Note: the PDK is modified. The flow below ran on IHP SG13G2 with a modified .lib file, in which the cells' delays, pin capacitances and power were randomly rescaled. The results are therefore not those of the original IHP SG13G2. The other PDK files (.lef, .gds, wire RC) are unchanged.

===== src/rtl/fifo_reader_pkg.sv =====
// Shared definitions for the FIFO pop-side controller: state encoding,
// FIFO read latency and the skid depth that latency implies.
package fifo_reader_pkg;

  localparam int DATA_W_DEF  = 12;
  localparam int FIFO_RD_LAT = 1;
  // One slot per word that can be in flight plus one to keep streaming under ready.
  localparam int SKID_DEPTH  = FIFO_RD_LAT + 1;

  typedef enum logic [1:0] {
    IDLE   = 2'd0,
    ACTIVE = 2'd1,
    DRAIN  = 2'd2
  } state_t;

endpackage


===== src/rtl/fifo_reader_skid_buf2.sv =====
// Two-entry in-order buffer that absorbs FIFO read data; the head entry is
// driven straight out as registered data with a registered valid flag.
module skid_buf2
  import fifo_reader_pkg::*;
#(
  parameter int DATA_W = DATA_W_DEF
) (
  input  logic              clk,
  input  logic              reset,
  input  logic              wr,
  input  logic [DATA_W-1:0] wr_data,
  input  logic              rd,
  output logic [DATA_W-1:0] rd_data,
  output logic              rd_valid,
  output logic [1:0]        occupancy
);

  logic [DATA_W-1:0] tail;

  // NOTE: sequential state uses non-blocking assignments so every register in
  // this block samples pre-edge values, which the head/tail shift relies on.
  always_ff @(posedge clk) begin
    if (reset) begin
      // NOTE: both storage entries are reset (not just the count) because
      // the head is the visible data_out, which must read zero after reset.
      rd_data   <= '0;
      tail      <= '0;
      rd_valid  <= 1'b0;
      occupancy <= 2'd0;
    end else begin
      unique case ({wr, rd})
        2'b10: begin
          if (occupancy == 2'd0) rd_data <= wr_data;
          else                   tail    <= wr_data;
          occupancy <= occupancy + 2'd1;
          rd_valid  <= 1'b1;
        end
        2'b01: begin
          if (occupancy == 2'd2) rd_data <= tail;
          occupancy <= occupancy - 2'd1;
          rd_valid  <= (occupancy == 2'd2);
        end
        2'b11: begin
          // Capture and consume together: count holds, the queue advances.
          if (occupancy == 2'd2) begin
            rd_data <= tail;
            tail    <= wr_data;
          end else begin
            rd_data <= wr_data;
          end
        end
        default: ;
      endcase
    end
  end

endmodule


===== src/rtl/fifo_reader.sv =====
// Pop-side controller for the 12-bit transaction FIFO: issues pops against the
// 1-cycle read latency, streams words downstream and counts deliveries.
module fifo_reader
  import fifo_reader_pkg::*;
#(
  parameter int DATA_W = DATA_W_DEF,
  parameter int CNT_W  = 16
) (
  input  logic              clk,
  input  logic              reset,
  input  logic              enable,
  input  logic              fifo_empty,
  input  logic [DATA_W-1:0] fifo_data_out,
  output logic              pop,
  output logic [DATA_W-1:0] data_out,
  output logic              data_out_valid,
  input  logic              data_out_ready,
  output logic [CNT_W-1:0]  words_read,
  output logic              busy
);

  state_t     state;
  logic       inflight;
  logic [1:0] occupancy;
  logic       xfer;
  logic [2:0] fill_next;

  assign xfer = data_out_valid && data_out_ready;

  // Words the buffer will hold next cycle if no new pop is issued now.
  assign fill_next = 3'(occupancy) + 3'(inflight) - 3'(xfer);

  assign pop = (state == ACTIVE) && enable && !fifo_empty && !reset &&
               (fill_next < 3'(SKID_DEPTH));

  skid_buf2 #(.DATA_W(DATA_W)) u_skid (
    .clk       (clk),
    .reset     (reset),
    .wr        (inflight),
    .wr_data   (fifo_data_out),
    .rd        (xfer),
    .rd_data   (data_out),
    .rd_valid  (data_out_valid),
    .occupancy (occupancy)
  );

  always_ff @(posedge clk) begin
    if (reset) begin
      state      <= IDLE;
      busy       <= 1'b0;
      inflight   <= 1'b0;
      words_read <= '0;
    end else begin
      inflight <= pop;
      if (xfer) words_read <= words_read + CNT_W'(1);

      unique case (state)
        IDLE: begin
          if (enable) begin
            state <= ACTIVE;
            busy  <= 1'b1;
          end
        end
        ACTIVE: begin
          if (!enable) begin
            if (inflight || occupancy != 2'd0) begin
              state <= DRAIN;
            end else begin
              state <= IDLE;
              busy  <= 1'b0;
            end
          end
        end
        DRAIN: begin
          // A word still in flight lands in the buffer before we may go idle.
          if (enable) begin
            state <= ACTIVE;
          end else if (!inflight && occupancy == 2'd0) begin
            state <= IDLE;
            busy  <= 1'b0;
          end
        end
        default: begin
          state <= IDLE;
          busy  <= 1'b0;
        end
      endcase
    end
  end

endmodule


===== config.mk =====
export PLATFORM = ihp-sg13g2
export DESIGN_NAME = fifo_reader
export DESIGN_NICKNAME = d
export VERILOG_FILES = /design/src/rtl/fifo_reader_pkg.sv /design/src/rtl/fifo_reader_skid_buf2.sv /design/src/rtl/fifo_reader.sv
export SDC_FILE = /design/constraint.sdc
export NUM_CORES = 1
export LEC_CHECK = 0
export ABC_AREA = 1
export CORE_MARGIN = 24
export CORE_UTILIZATION = 60
export DETAILED_ROUTE_END_ITERATION = 6
export DONT_BUFFER_PORTS = 1
export LIB_FILES = /design/modified/sg13g2_stdcell_typ_1p20V_25C.lib
export PLACE_DENSITY = 0.89
export SYNTH_ARGS = -nofsm -noshare
export SYNTH_HDL_FRONTEND = slang
export SYNTH_HIERARCHICAL = 1
export SYNTH_SLANG_ARGS = --single-unit

===== constraint.sdc =====
create_clock -name clk -period 1.45 [get_ports clk]
set_clock_uncertainty 0.2 [all_clocks]
set_input_delay 0.29 -clock clk [delete_from_list [all_inputs] [get_ports clk]]
set_output_delay 0.29 -clock clk [all_outputs]
set_load 0.01 [all_outputs]

===== ihp-sg13g2_excerpts/config.mk =====
# Excerpt of ihp-sg13g2/config.mk
# A value set with ?= is a default, which the design's own settings replace.
export DONT_USE_CELLS += \
sg13g2_lgcp_1 \
sg13g2_sighold \
sg13g2_slgcp_1 \
sg13g2_dfrbp_2
export MIN_ROUTING_LAYER    ?= Metal2
export MAX_ROUTING_LAYER    ?= Metal5

===== ihp-sg13g2_excerpts/tech.lef =====
# Excerpt of ihp-sg13g2/lef/sg13g2_tech.lef
LAYER Metal1
  TYPE ROUTING ;
  DIRECTION HORIZONTAL ;
  PITCH 0.42 ;
  WIDTH 0.16 ;
END Metal1
LAYER Metal2
  TYPE ROUTING ;
  DIRECTION VERTICAL ;
  PITCH 0.48 ;
  WIDTH 0.20 ;
END Metal2
LAYER Metal3
  TYPE ROUTING ;
  DIRECTION HORIZONTAL ;
  PITCH 0.42 ;
  WIDTH 0.20 ;
END Metal3
LAYER Metal4
  TYPE ROUTING ;
  DIRECTION VERTICAL ;
  PITCH 0.48 ;
  WIDTH 0.20 ;
END Metal4
LAYER Metal5
  TYPE ROUTING ;
  DIRECTION HORIZONTAL ;
  PITCH 0.42 ;
  WIDTH 0.20 ;
END Metal5
# Excerpt of ihp-sg13g2/lef/sg13g2_stdcell.lef
SITE CoreSite
  CLASS CORE ;
  SIZE 0.48 BY 3.78 ;
END CoreSite

===== ihp-sg13g2_excerpts/setRC.tcl =====
# Excerpt of ihp-sg13g2/setRC.tcl
# kohm/um and pF/um, for estimates until the routed wires are extracted.
set_layer_rc -layer Metal2 -resistance 2.53519E-03 -capacitance 1.69121E-04
set_layer_rc -layer Metal3 -resistance 1.54329E-03 -capacitance 1.82832E-04
set_layer_rc -layer Metal4 -resistance 6.31424E-04 -capacitance 1.66454E-04
set_layer_rc -layer Metal5 -resistance 6.84051E-04 -capacitance 8.57431E-05
set_wire_rc -signal -resistance 2.07259E-03 -capacitance 1.73072E-04
set_wire_rc -clock -resistance 2.48603E-03 -capacitance 1.44812E-04

===== ihp-sg13g2_excerpts/modified/cells.lib =====
/* modified .lib: these are not the original PDK's values */
/* An excerpt, not the whole library; the values are the modified ones that the flow read. Cells:
   for some kinds of gate, the type with the most instances after synthesis. It also covers part of
   the worst setup path after layout. Delay tables are given for some arcs of that path, cut to the
   rows and columns near its slews and loads. Where several tables fit an arc's edges, the slowest
   sets its delay; tables that set no delay on this path are left out. Further tables are examples,
   with their first few index points only. Everything else is left out. */
/* /design/modified/sg13g2_stdcell_typ_1p20V_25C.lib (modified) */
library (sg13g2_stdcell_typ_1p20V_25C) {
  delay_model : table_lookup;
  capacitive_load_unit (1,pf);
  leakage_power_unit : "1pW";
  time_unit : "1ns";
  voltage_unit : "1V";
  nom_voltage : 1.2;
  power_lut_template (POWER_7x7ds1) {
    variable_1 : input_transition_time;
    variable_2 : total_output_net_capacitance;
  }
  lu_table_template (TIMING_DELAY_7x7ds1) {
    variable_1 : input_net_transition;
    variable_2 : total_output_net_capacitance;
  }
  power_lut_template (passive_POWER_7x1ds1) {
    variable_1 : input_transition_time;
  }
  cell (sg13g2_a21oi_1) {
    area : 9.072;
    cell_leakage_power : 210.638;
    pin (Y) {
      direction : "output";
      function : "!((A1*A2)+B1)";
    }
    pin (A1) {
      direction : "input";
      capacitance : 0.00253169;
      rise_capacitance : 0.00250817;
      fall_capacitance : 0.00255521;
    }
    pin (A2) {
      direction : "input";
      capacitance : 0.00256157;
      rise_capacitance : 0.00260049;
      fall_capacitance : 0.00252265;
    }
    pin (B1) {
      direction : "input";
      capacitance : 0.00241776;
      rise_capacitance : 0.00247699;
      fall_capacitance : 0.00235854;
    }
  }
  cell (sg13g2_a21oi_2) {
    area : 14.5152;
    pin (Y) {
      direction : "output";
      function : "!((A1*A2)+B1)";
      timing () {
        related_pin : "B1";
        timing_sense : negative_unate;
        timing_type : combinational;
        when : "(A1 * !A2)";
        cell_fall (TIMING_DELAY_7x7ds1) {
          index_1 ("0.0966, 0.174, 0.3294");
          index_2 ("0.001, 0.0468");
          values ( \
            "0.0477495, 0.145185", \
            "0.0602506, 0.186802", \
            "0.0753611, 0.249046" \
          );
        }
      }
    }
    pin (A1) {
      direction : "input";
      capacitance : 0.00488295;
      rise_capacitance : 0.00483681;
      fall_capacitance : 0.00492909;
    }
    pin (A2) {
      direction : "input";
      capacitance : 0.00510744;
      rise_capacitance : 0.00518394;
      fall_capacitance : 0.00503093;
    }
    pin (B1) {
      direction : "input";
      capacitance : 0.00473769;
      rise_capacitance : 0.00485659;
      fall_capacitance : 0.00461879;
    }
  }
  cell (sg13g2_a221oi_1) {
    area : 14.5152;
    pin (Y) {
      direction : "output";
      function : "!((A1*A2)+(B1*B2)+C1)";
      timing () {
        related_pin : "A2";
        timing_sense : negative_unate;
        timing_type : combinational;
        when : "(A1 * B1 * !B2 * !C1)";
        cell_rise (TIMING_DELAY_7x7ds1) {
          index_1 ("0.0186, 0.0966, 0.174");
          index_2 ("0.001, 0.0234");
          values ( \
            "0.143531, 0.385118", \
            "0.180154, 0.423262", \
            "0.205034, 0.451599" \
          );
        }
      }
    }
    pin (A1) {
      direction : "input";
      capacitance : 0.0024919;
      rise_capacitance : 0.00247065;
      fall_capacitance : 0.00251315;
    }
    pin (A2) {
      direction : "input";
      capacitance : 0.00252207;
      rise_capacitance : 0.00256264;
      fall_capacitance : 0.00248152;
    }
    pin (B1) {
      direction : "input";
      capacitance : 0.00245661;
      rise_capacitance : 0.00244962;
      fall_capacitance : 0.00246359;
    }
    pin (B2) {
      direction : "input";
      capacitance : 0.0025373;
      rise_capacitance : 0.00259161;
      fall_capacitance : 0.00248299;
    }
    pin (C1) {
      direction : "input";
      capacitance : 0.00239896;
      rise_capacitance : 0.00246403;
      fall_capacitance : 0.00233388;
    }
  }
  cell (sg13g2_buf_8) {
    area : 23.5872;
    cell_leakage_power : 1336.89;
    pin (X) {
      direction : "output";
      function : "A";
      timing () {
        related_pin : "A";
        timing_sense : positive_unate;
        timing_type : combinational;
        cell_rise (TIMING_DELAY_7x7ds1) {
          index_1 ("0.0186, 0.0966");
          index_2 ("0.001, 0.1872, 0.312");
          values ( \
            "0.0659271, 0.151879, 0.203642", \
            "0.110541, 0.19788, 0.249467" \
          );
        }
      }
    }
    pin (A) {
      direction : "input";
      capacitance : 0.0071096;
      rise_capacitance : 0.00722835;
      fall_capacitance : 0.00699086;
    }
  }
  cell (sg13g2_dfrbpq_1) {
    area : 48.9888;
    cell_leakage_power : 1271.18;
    pin (Q) {
      direction : "output";
      function : "IQ";
    }
    pin (CLK) {
      direction : "input";
      capacitance : 0.00276968;
      rise_capacitance : 0.00296935;
      fall_capacitance : 0.00253673;
      internal_power () {
        rise_power (passive_POWER_7x1ds1) {
          index_1 ("0.0186, 0.0966");
          values ( \
            "0.00872697, 0.0084218" \
          );
        }
      }
    }
    pin (D) {
      direction : "input";
      capacitance : 0.00141962;
      rise_capacitance : 0.00140953;
      fall_capacitance : 0.00142972;
    }
    pin (RESET_B) {
      direction : "input";
      capacitance : 0.00508666;
      rise_capacitance : 0.00509659;
      fall_capacitance : 0.00507838;
    }
    ff (IQ,IQN) {
      clear : "RESET_B'";
      clocked_on : "CLK";
      next_state : "D";
    }
  }
  cell (sg13g2_dfrbpq_2) {
    area : 50.8032;
    pin (Q) {
      direction : "output";
      function : "IQ";
      timing () {
        related_pin : "CLK";
        timing_sense : non_unate;
        timing_type : rising_edge;
        cell_fall (TIMING_DELAY_7x7ds1) {
          index_1 ("0.0186, 0.0966");
          index_2 ("0.001, 0.0468");
          values ( \
            "0.156788, 0.215419", \
            "0.192111, 0.250674" \
          );
        }
      }
    }
    pin (CLK) {
      direction : "input";
      capacitance : 0.00277906;
      rise_capacitance : 0.00297907;
      fall_capacitance : 0.00254571;
    }
    pin (D) {
      direction : "input";
      capacitance : 0.00142328;
      rise_capacitance : 0.00141333;
      fall_capacitance : 0.00143324;
    }
    pin (RESET_B) {
      direction : "input";
      capacitance : 0.00513072;
      rise_capacitance : 0.00514108;
      fall_capacitance : 0.00512209;
    }
    ff (IQ,IQN) {
      clear : "RESET_B'";
      clocked_on : "CLK";
      next_state : "D";
    }
  }
  cell (sg13g2_inv_1) {
    area : 5.4432;
    cell_leakage_power : 112.776;
    pin (Y) {
      direction : "output";
      function : "!(A)";
      timing () {
        related_pin : "A";
        timing_sense : negative_unate;
        timing_type : combinational;
        cell_rise (TIMING_DELAY_7x7ds1) {
          index_1 ("0.0186, 0.0966, 0.174");
          index_2 ("0.001, 0.0234, 0.039");
          values ( \
            "0.0242663, 0.100178, 0.151202", \
            "0.0470034, 0.150307, 0.203364", \
            "0.058362, 0.190015, 0.24926" \
          );
        }
      }
      internal_power () {
        related_pin : "A";
        rise_power (POWER_7x7ds1) {
          index_1 ("0.0186, 0.0966, 0.174");
          index_2 ("0.001, 0.0234, 0.039");
          values ( \
            "0.00133617, 0.00171823, 0.00171297", \
            "0.00133577, 0.00150555, 0.00157301", \
            "0.00149723, 0.00145653, 0.00149728" \
          );
        }
      }
    }
    pin (A) {
      direction : "input";
      capacitance : 0.00215059;
      rise_capacitance : 0.0021894;
      fall_capacitance : 0.00211178;
    }
  }
  cell (sg13g2_nand2_2) {
    area : 10.8864;
    cell_leakage_power : 351.703;
    pin (Y) {
      direction : "output";
      function : "!(A*B)";
      timing () {
        related_pin : "A";
        timing_sense : negative_unate;
        timing_type : combinational;
        cell_rise (TIMING_DELAY_7x7ds1) {
          index_1 ("0.0186, 0.0966");
          index_2 ("0.001, 0.0468, 0.078");
          values ( \
            "0.0228982, 0.0970963, 0.145674", \
            "0.0436485, 0.144874, 0.195138" \
          );
        }
      }
    }
    pin (A) {
      direction : "input";
      capacitance : 0.00464104;
      rise_capacitance : 0.0047179;
      fall_capacitance : 0.00456419;
    }
    pin (B) {
      direction : "input";
      capacitance : 0.0047419;
      rise_capacitance : 0.00494042;
      fall_capacitance : 0.00454338;
    }
  }
  cell (sg13g2_nor2_1) {
    area : 7.2576;
    cell_leakage_power : 189.066;
    pin (Y) {
      direction : "output";
      function : "!(A+B)";
      internal_power () {
        related_pin : "B";
        rise_power (POWER_7x7ds1) {
          index_1 ("0.0186, 0.0966, 0.174");
          index_2 ("0.001, 0.0234, 0.039");
          values ( \
            "0.00197527, 0.00234472, 0.00234694", \
            "0.0019015, 0.00212074, 0.00215215", \
            "0.00203776, 0.00210118, 0.00211801" \
          );
        }
      }
    }
    pin (A) {
      direction : "input";
      capacitance : 0.00228051;
      rise_capacitance : 0.00225914;
      fall_capacitance : 0.00230189;
    }
    pin (B) {
      direction : "input";
      capacitance : 0.00218929;
      rise_capacitance : 0.00224458;
      fall_capacitance : 0.00213401;
    }
  }
  cell (sg13g2_nor4_2) {
    area : 21.7728;
    pin (Y) {
      direction : "output";
      function : "!(A+B+C+D)";
      timing () {
        related_pin : "A";
        timing_sense : negative_unate;
        timing_type : combinational;
        cell_rise (TIMING_DELAY_7x7ds1) {
          index_1 ("0.0186, 0.0966");
          index_2 ("0.001, 0.0468");
          values ( \
            "0.0889632, 0.308891", \
            "0.109328, 0.329696" \
          );
        }
      }
    }
    pin (A) {
      direction : "input";
      capacitance : 0.00431916;
      rise_capacitance : 0.00426926;
      fall_capacitance : 0.00436905;
    }
    pin (B) {
      direction : "input";
      capacitance : 0.00428787;
      rise_capacitance : 0.00427486;
      fall_capacitance : 0.00430088;
    }
    pin (C) {
      direction : "input";
      capacitance : 0.00425404;
      rise_capacitance : 0.00427511;
      fall_capacitance : 0.00423298;
    }
    pin (D) {
      direction : "input";
      capacitance : 0.00415048;
      rise_capacitance : 0.00428901;
      fall_capacitance : 0.00401194;
    }
  }
  cell (sg13g2_o21ai_1) {
    area : 9.072;
    cell_leakage_power : 233.018;
    pin (Y) {
      direction : "output";
      function : "!((A1+A2)*B1)";
      timing () {
        related_pin : "A1";
        timing_sense : negative_unate;
        timing_type : combinational;
        cell_rise (TIMING_DELAY_7x7ds1) {
          index_1 ("0.0186, 0.0966, 0.174");
          index_2 ("0.001, 0.0234, 0.039");
          values ( \
            "0.0574837, 0.192319, 0.284646", \
            "0.0819995, 0.220188, 0.312758", \
            "0.0979402, 0.244038, 0.336947" \
          );
        }
      }
    }
    pin (A1) {
      direction : "input";
      capacitance : 0.0030344;
      rise_capacitance : 0.00311776;
      fall_capacitance : 0.00295103;
    }
    pin (A2) {
      direction : "input";
      capacitance : 0.00300654;
      rise_capacitance : 0.00317479;
      fall_capacitance : 0.00283829;
    }
    pin (B1) {
      direction : "input";
      capacitance : 0.00288867;
      rise_capacitance : 0.00296966;
      fall_capacitance : 0.00280768;
    }
  }
  cell (sg13g2_tiehi) {
    area : 7.2576;
    cell_leakage_power : 124.261;
    pin (L_HI) {
      direction : "output";
      function : "1";
    }
  }
  cell (sg13g2_xnor2_1) {
    area : 14.5152;
    cell_leakage_power : 270.726;
    pin (Y) {
      direction : "output";
      function : "!(A^B)";
      timing () {
        related_pin : "A";
        timing_sense : non_unate;
        timing_type : combinational;
        cell_rise (TIMING_DELAY_7x7ds1) {
          index_1 ("0.0186, 0.0966, 0.174");
          index_2 ("0.001, 0.0234");
          values ( \
            "0.0658193, 0.225562", \
            "0.0991447, 0.264485", \
            "0.119847, 0.298104" \
          );
        }
      }
    }
    pin (A) {
      direction : "input";
      capacitance : 0.00601532;
      rise_capacitance : 0.00605083;
      fall_capacitance : 0.0059798;
    }
    pin (B) {
      direction : "input";
      capacitance : 0.00544449;
      rise_capacitance : 0.00546728;
      fall_capacitance : 0.0054217;
    }
  }
}

The following results are with the modified .lib, not the original.
Use of the excerpt's cells after synthesis
instances and area
  library cell      number  area (µm²)
  nor2_1            59      428.2
  dfrbpq_1          47      2302.5
  inv_1             33      179.6
  buf_8             5       117.9
  nand2_2           5       54.4
  nor4_2            3       65.3
  a21oi_1           2       18.1
  o21ai_1           2       18.1
  tiehi             2       14.5
  a221oi_1          1       14.5
  xnor2_1           1       14.5
  other types (14)  142     1585.8
  total             302     4813.6

Slew, load and delay along the final worst setup path
With extracted wires. A load is pins plus wire; the timer also models wire resistance, so a delay can differ from the table's value at that load.

launch
  kind = register -> output
  clock arrival at the launching flip-flop = 0.2658 ns

arc by arc
  library cell  pins      edges         wire delay to the input (ns)  slew at the input (ns)  load capacitance (pF)  arc delay (ns)
  dfrbpq_2      CLK to Q  rise to fall  0.0000                        0.0556                  0.0206                 0.1984
  a221oi_1      A2 to Y   fall to rise  0.0002                        0.0414                  0.0078                 0.2282
  a21oi_2       B1 to Y   rise to fall  0.0001                        0.1956                  0.0134                 0.0983
  nor4_2        A to Y    fall to rise  0.0002                        0.0832                  0.0142                 0.1695

at the end point
  data arrival time = 0.9610 ns
  data required time = 0.9600 ns
  setup slack = -0.0010 ns

The following results are with the modified .lib, not the original.
==> impl_metrics.ini <==
[critical_path]
cpPeakStageDelay_ns = 0.23
cp_data_arrival_time_ns = 0.96
path_buf_inv = 0
critPathMaxFanout = 6
worstPathRequired_ns = 0.96
crit_path_end_kind = primary output
cp-start-kind = flip-flop
ff2ff_path_depth = 7
r2r_start = u_skid/rd_valid
r2r-end = words_read[4]
critPathSlowestCell = a221oi_1
crit_type = reg -> out
critPathTopFamily = compound AO/OA/AOI/OAI gates
r2r_slack_ns = 0.05
worstPathCellList = a221oi_1 > a21oi_2 > nor4_2

[drt]
firstDrtPassIters = 4
wl_metal4_um = 168
ant_nets = 0
drtIter0Drc = 155
dr.max_layer_used = Metal4
wl_metal3_um = 3430
wl_metal2_um = 4590
routed_wl_um = 8190
viasPerCell = 5.28
route.vias.total = 2033
wire_per_inst_um = 21.3
post-route-drc-count = 0

[layout]
syn_to_final_growth_pct = 15.4
antenna_cells = 0
drive_gt1_share_pct = 22.6
final_nets = 403
instances_no_fill = 385
fill_cells = 352

[hold_path]
hold_path_class = in -> reg
min_to = u_skid/occupancy[0]
worstHoldPathCells = 1
hp-start = reset

[timing]
fin_crit_sh_pct = 100
slew_headroom_pct = 92.2
fmax_ghz = 0.689
fin_crit_ns = 1.45
grt_setup_unrepaired = yes
drv_fanout = 0
hold_ws_ns = -0.128
finalSetupViolations = 1
slew_violations = 0
worst_slack_ns = -0.00102
finalHoldViolCount = 40
tightest_slew_ns = 0.196

[placed_design]
place_ws_ns = 0.0298
routabilityCongestion = 0.494
hpwlAfterDp_um = 6060
io_buffers = 0
dp.cells = 349

[global_route]
grt_max_degree = 47
grt_antenna_before_repair = 0
grtUsageTotal_pct = 5.92
grt_first_pass_wirelength_um = 12800
grt_pass1_vias = 2043
gr-total-overflow = 0

[floorplanning]
fp.dieW_um = 138
die_height_um = 138
rows = 23
io_pins = 48
coreArea_mm2 = 0.00776
start_util_pct = 62.0
well_tap_count = 0
die_area_mm2 = 0.0189

[synth]
synthCells = 302
yosysSeqAreaShare_pct = 47.8
syn_area_mm2 = 0.00481
ys_warn_count = 4
synthDistinctLibCells = 25
synth_seq_cells = 47
synth.avg_cell_area_um2 = 15.9

[power]
vdd_drop_max_v = 0.00285
clockPowerShare_pct = 24.2
power_switching_mw = 0.348
p_seq_share_pct = 69.7
leakagePower_nw = 363
p_sw_share_pct = 17.0
combPwrFrac_pct = 6.1
powerDensity_mw_per_mm2 = 368
internal-power_mw = 1.70

[clock_tree]
path_clk_slew_ns = 0.06
cts_made_buffers = 9
htree_levels = 3
cts_max_path_buffers = 2
cts_root_buf = buf_4
cts.sinks = 47
clk_latency_ns = 0.27
cts_tree = built

[outcome]
outcome = complete, but fails checks
violations = negative hold slack, negative setup slack

[run]
cap_violations = 0
==> synth_stat cells <==
| master | count | share of area (%) |
|---|---|---|
| a21oi_1 | 2 | 0.38 |
| nor3_2 | 25 | 8.5 |
| buf_16 | 1 | 0.94 |
| o21ai_1 | 2 | 0.38 |
| nand2_2 | 5 | 1.1 |
| nor2b_2 | 11 | 2.9 |
| buf_2 | 3 | 0.57 |
| nor2_1 | 59 | 8.9 |
| a221oi_1 | 1 | 0.30 |
| xnor2_1 | 1 | 0.30 |
| nor3_1 | 39 | 7.4 |
| a21o_1 | 1 | 0.26 |
| inv_1 | 33 | 3.7 |
| nor2_2 | 17 | 3.8 |
| tiehi | 2 | 0.30 |
| buf_1 | 3 | 0.45 |
| nor2b_1 | 28 | 5.3 |
| nand2_1 | 3 | 0.45 |
| inv_4 | 4 | 0.90 |
| buf_8 | 5 | 2.5 |
| inv_2 | 3 | 0.45 |
| inv_8 | 1 | 0.38 |
| nor4_1 | 3 | 0.68 |
| nor4_2 | 3 | 1.4 |
| dfrbpq_1 | 47 | 48 |
==> stage by stage <==
step / area, um^2 / hold WS (ns) / TNS (ns) / total power, mW / utilization, %
after floorplan: 5140 / 0.0568 / 0 / 1.54 / -
after global placement: 5030 / 0.0615 / 0 / 1.54 / 64.8
after detailed placement: 5030 / 0.0673 / 0 / 1.54 / 64.8
after CTS: 5380 / -0.114 / 0 / 2.04 / 69.4
after global routing: 5550 / -0.129 / -0.284 / 2.13 / 71.6
final: 5550 / -0.128 / -0.00102 / 2.05 / 71.6
==> kinds of logic (layout without fill, tap and decap cells) <==
kind of cell           after synthesis  count (layout)  synth area share (%)
XOR/XNOR                             1               1                 0.302
buffers and inverters               53              91                  9.88
AND/OR/NAND/NOR                    193             193                  40.4
flip-flops                          47              47                  47.8
AO/OA/AOI/OAI                        6               6                  1.32
other                                2              47                 0.302
==> how the worst max path moves through the flow <==
stage,start,to,slack (ns),cells past startpoint
after global placement,data_out_ready,words_read[15],0.12,10
after CTS,inflight,pop,0.001,3
after global routing,u_skid/occupancy[0],pop,-0.11,3
after floorplan,data_out_ready,words_read[14],0.12,10
final,u_skid/occupancy[0],pop,-0.001,3
after detailed placement,data_out_ready,words_read[13],0.03,10
==> layout make-up <==
class,instances,area (um^2),share of cell area [%]
tie,47,341,6.14
sequential,47,2310,41.6
timing repair buffer,40,455,8.20
inverter,41,263,4.74
multi-input combinational,200,2040,36.7
clock buffer,10,145,2.61
==> per-layer routing <==
metal	global-route usage, %	vias to the layer above
Metal4	0	0
Metal3	8.88	31
Metal1	-	1108
Metal2	15.6	894
Metal5	0	-
==> power by group through the flow <==
stage | Sequential (mW) | Clock (mW) | Combinational [mW]
2_1_floorplan | 1.44 | 0 | 0.101
3_3_place_gp | 1.45 | 0 | 0.0916
3_5_place_dp | 1.45 | 0 | 0.0947
4_1_cts | 1.43 | 0.510 | 0.105
5_1_grt | 1.43 | 0.558 | 0.142
6_report | 1.42 | 0.495 | 0.125
==> cell usage in the layout, fill, tap and decap left out <==
cell,count
dlygate4sd3_1,18
nor2b_2,11
nor2_1,59
nor3_1,39
xnor2_1,1
buf_1,21
buf_4,10
nand2_2,5
inv_1,33
nand2_1,3
nor4_2,4
buf_2,1
a21o_1,1
nor3_2,25
a21oi_2,1
inv_4,4
dfrbpq_1,42
nor4_1,2
inv_2,3
nor2_2,17
a21oi_1,1
dfrbpq_2,5
a221oi_1,1
nor2b_1,28
tiehi,47
inv_8,1
o21ai_1,2
==> flip-flops by register name, indices dropped and copies added, names as in the netlist <==
name and flops:
inflight 1, busy 1, u_skid/tail 12, u_skid/rd_valid 1
u_skid/rd_data 12, words_read 16, state 2, u_skid/occupancy 2
==> repair_timing <==
action                                  4_1_cts  5_1_grt
endpoints found under the setup margin        1        9
hold buffers                                 12        9
gates resized for setup                       1        6
hold endpoints to repair                     47       39
cloned                                        0        0
setup buffers                                 0        8
pin swaps                                     0        2
No activity file was read; power rests on OpenSTA's default activity.
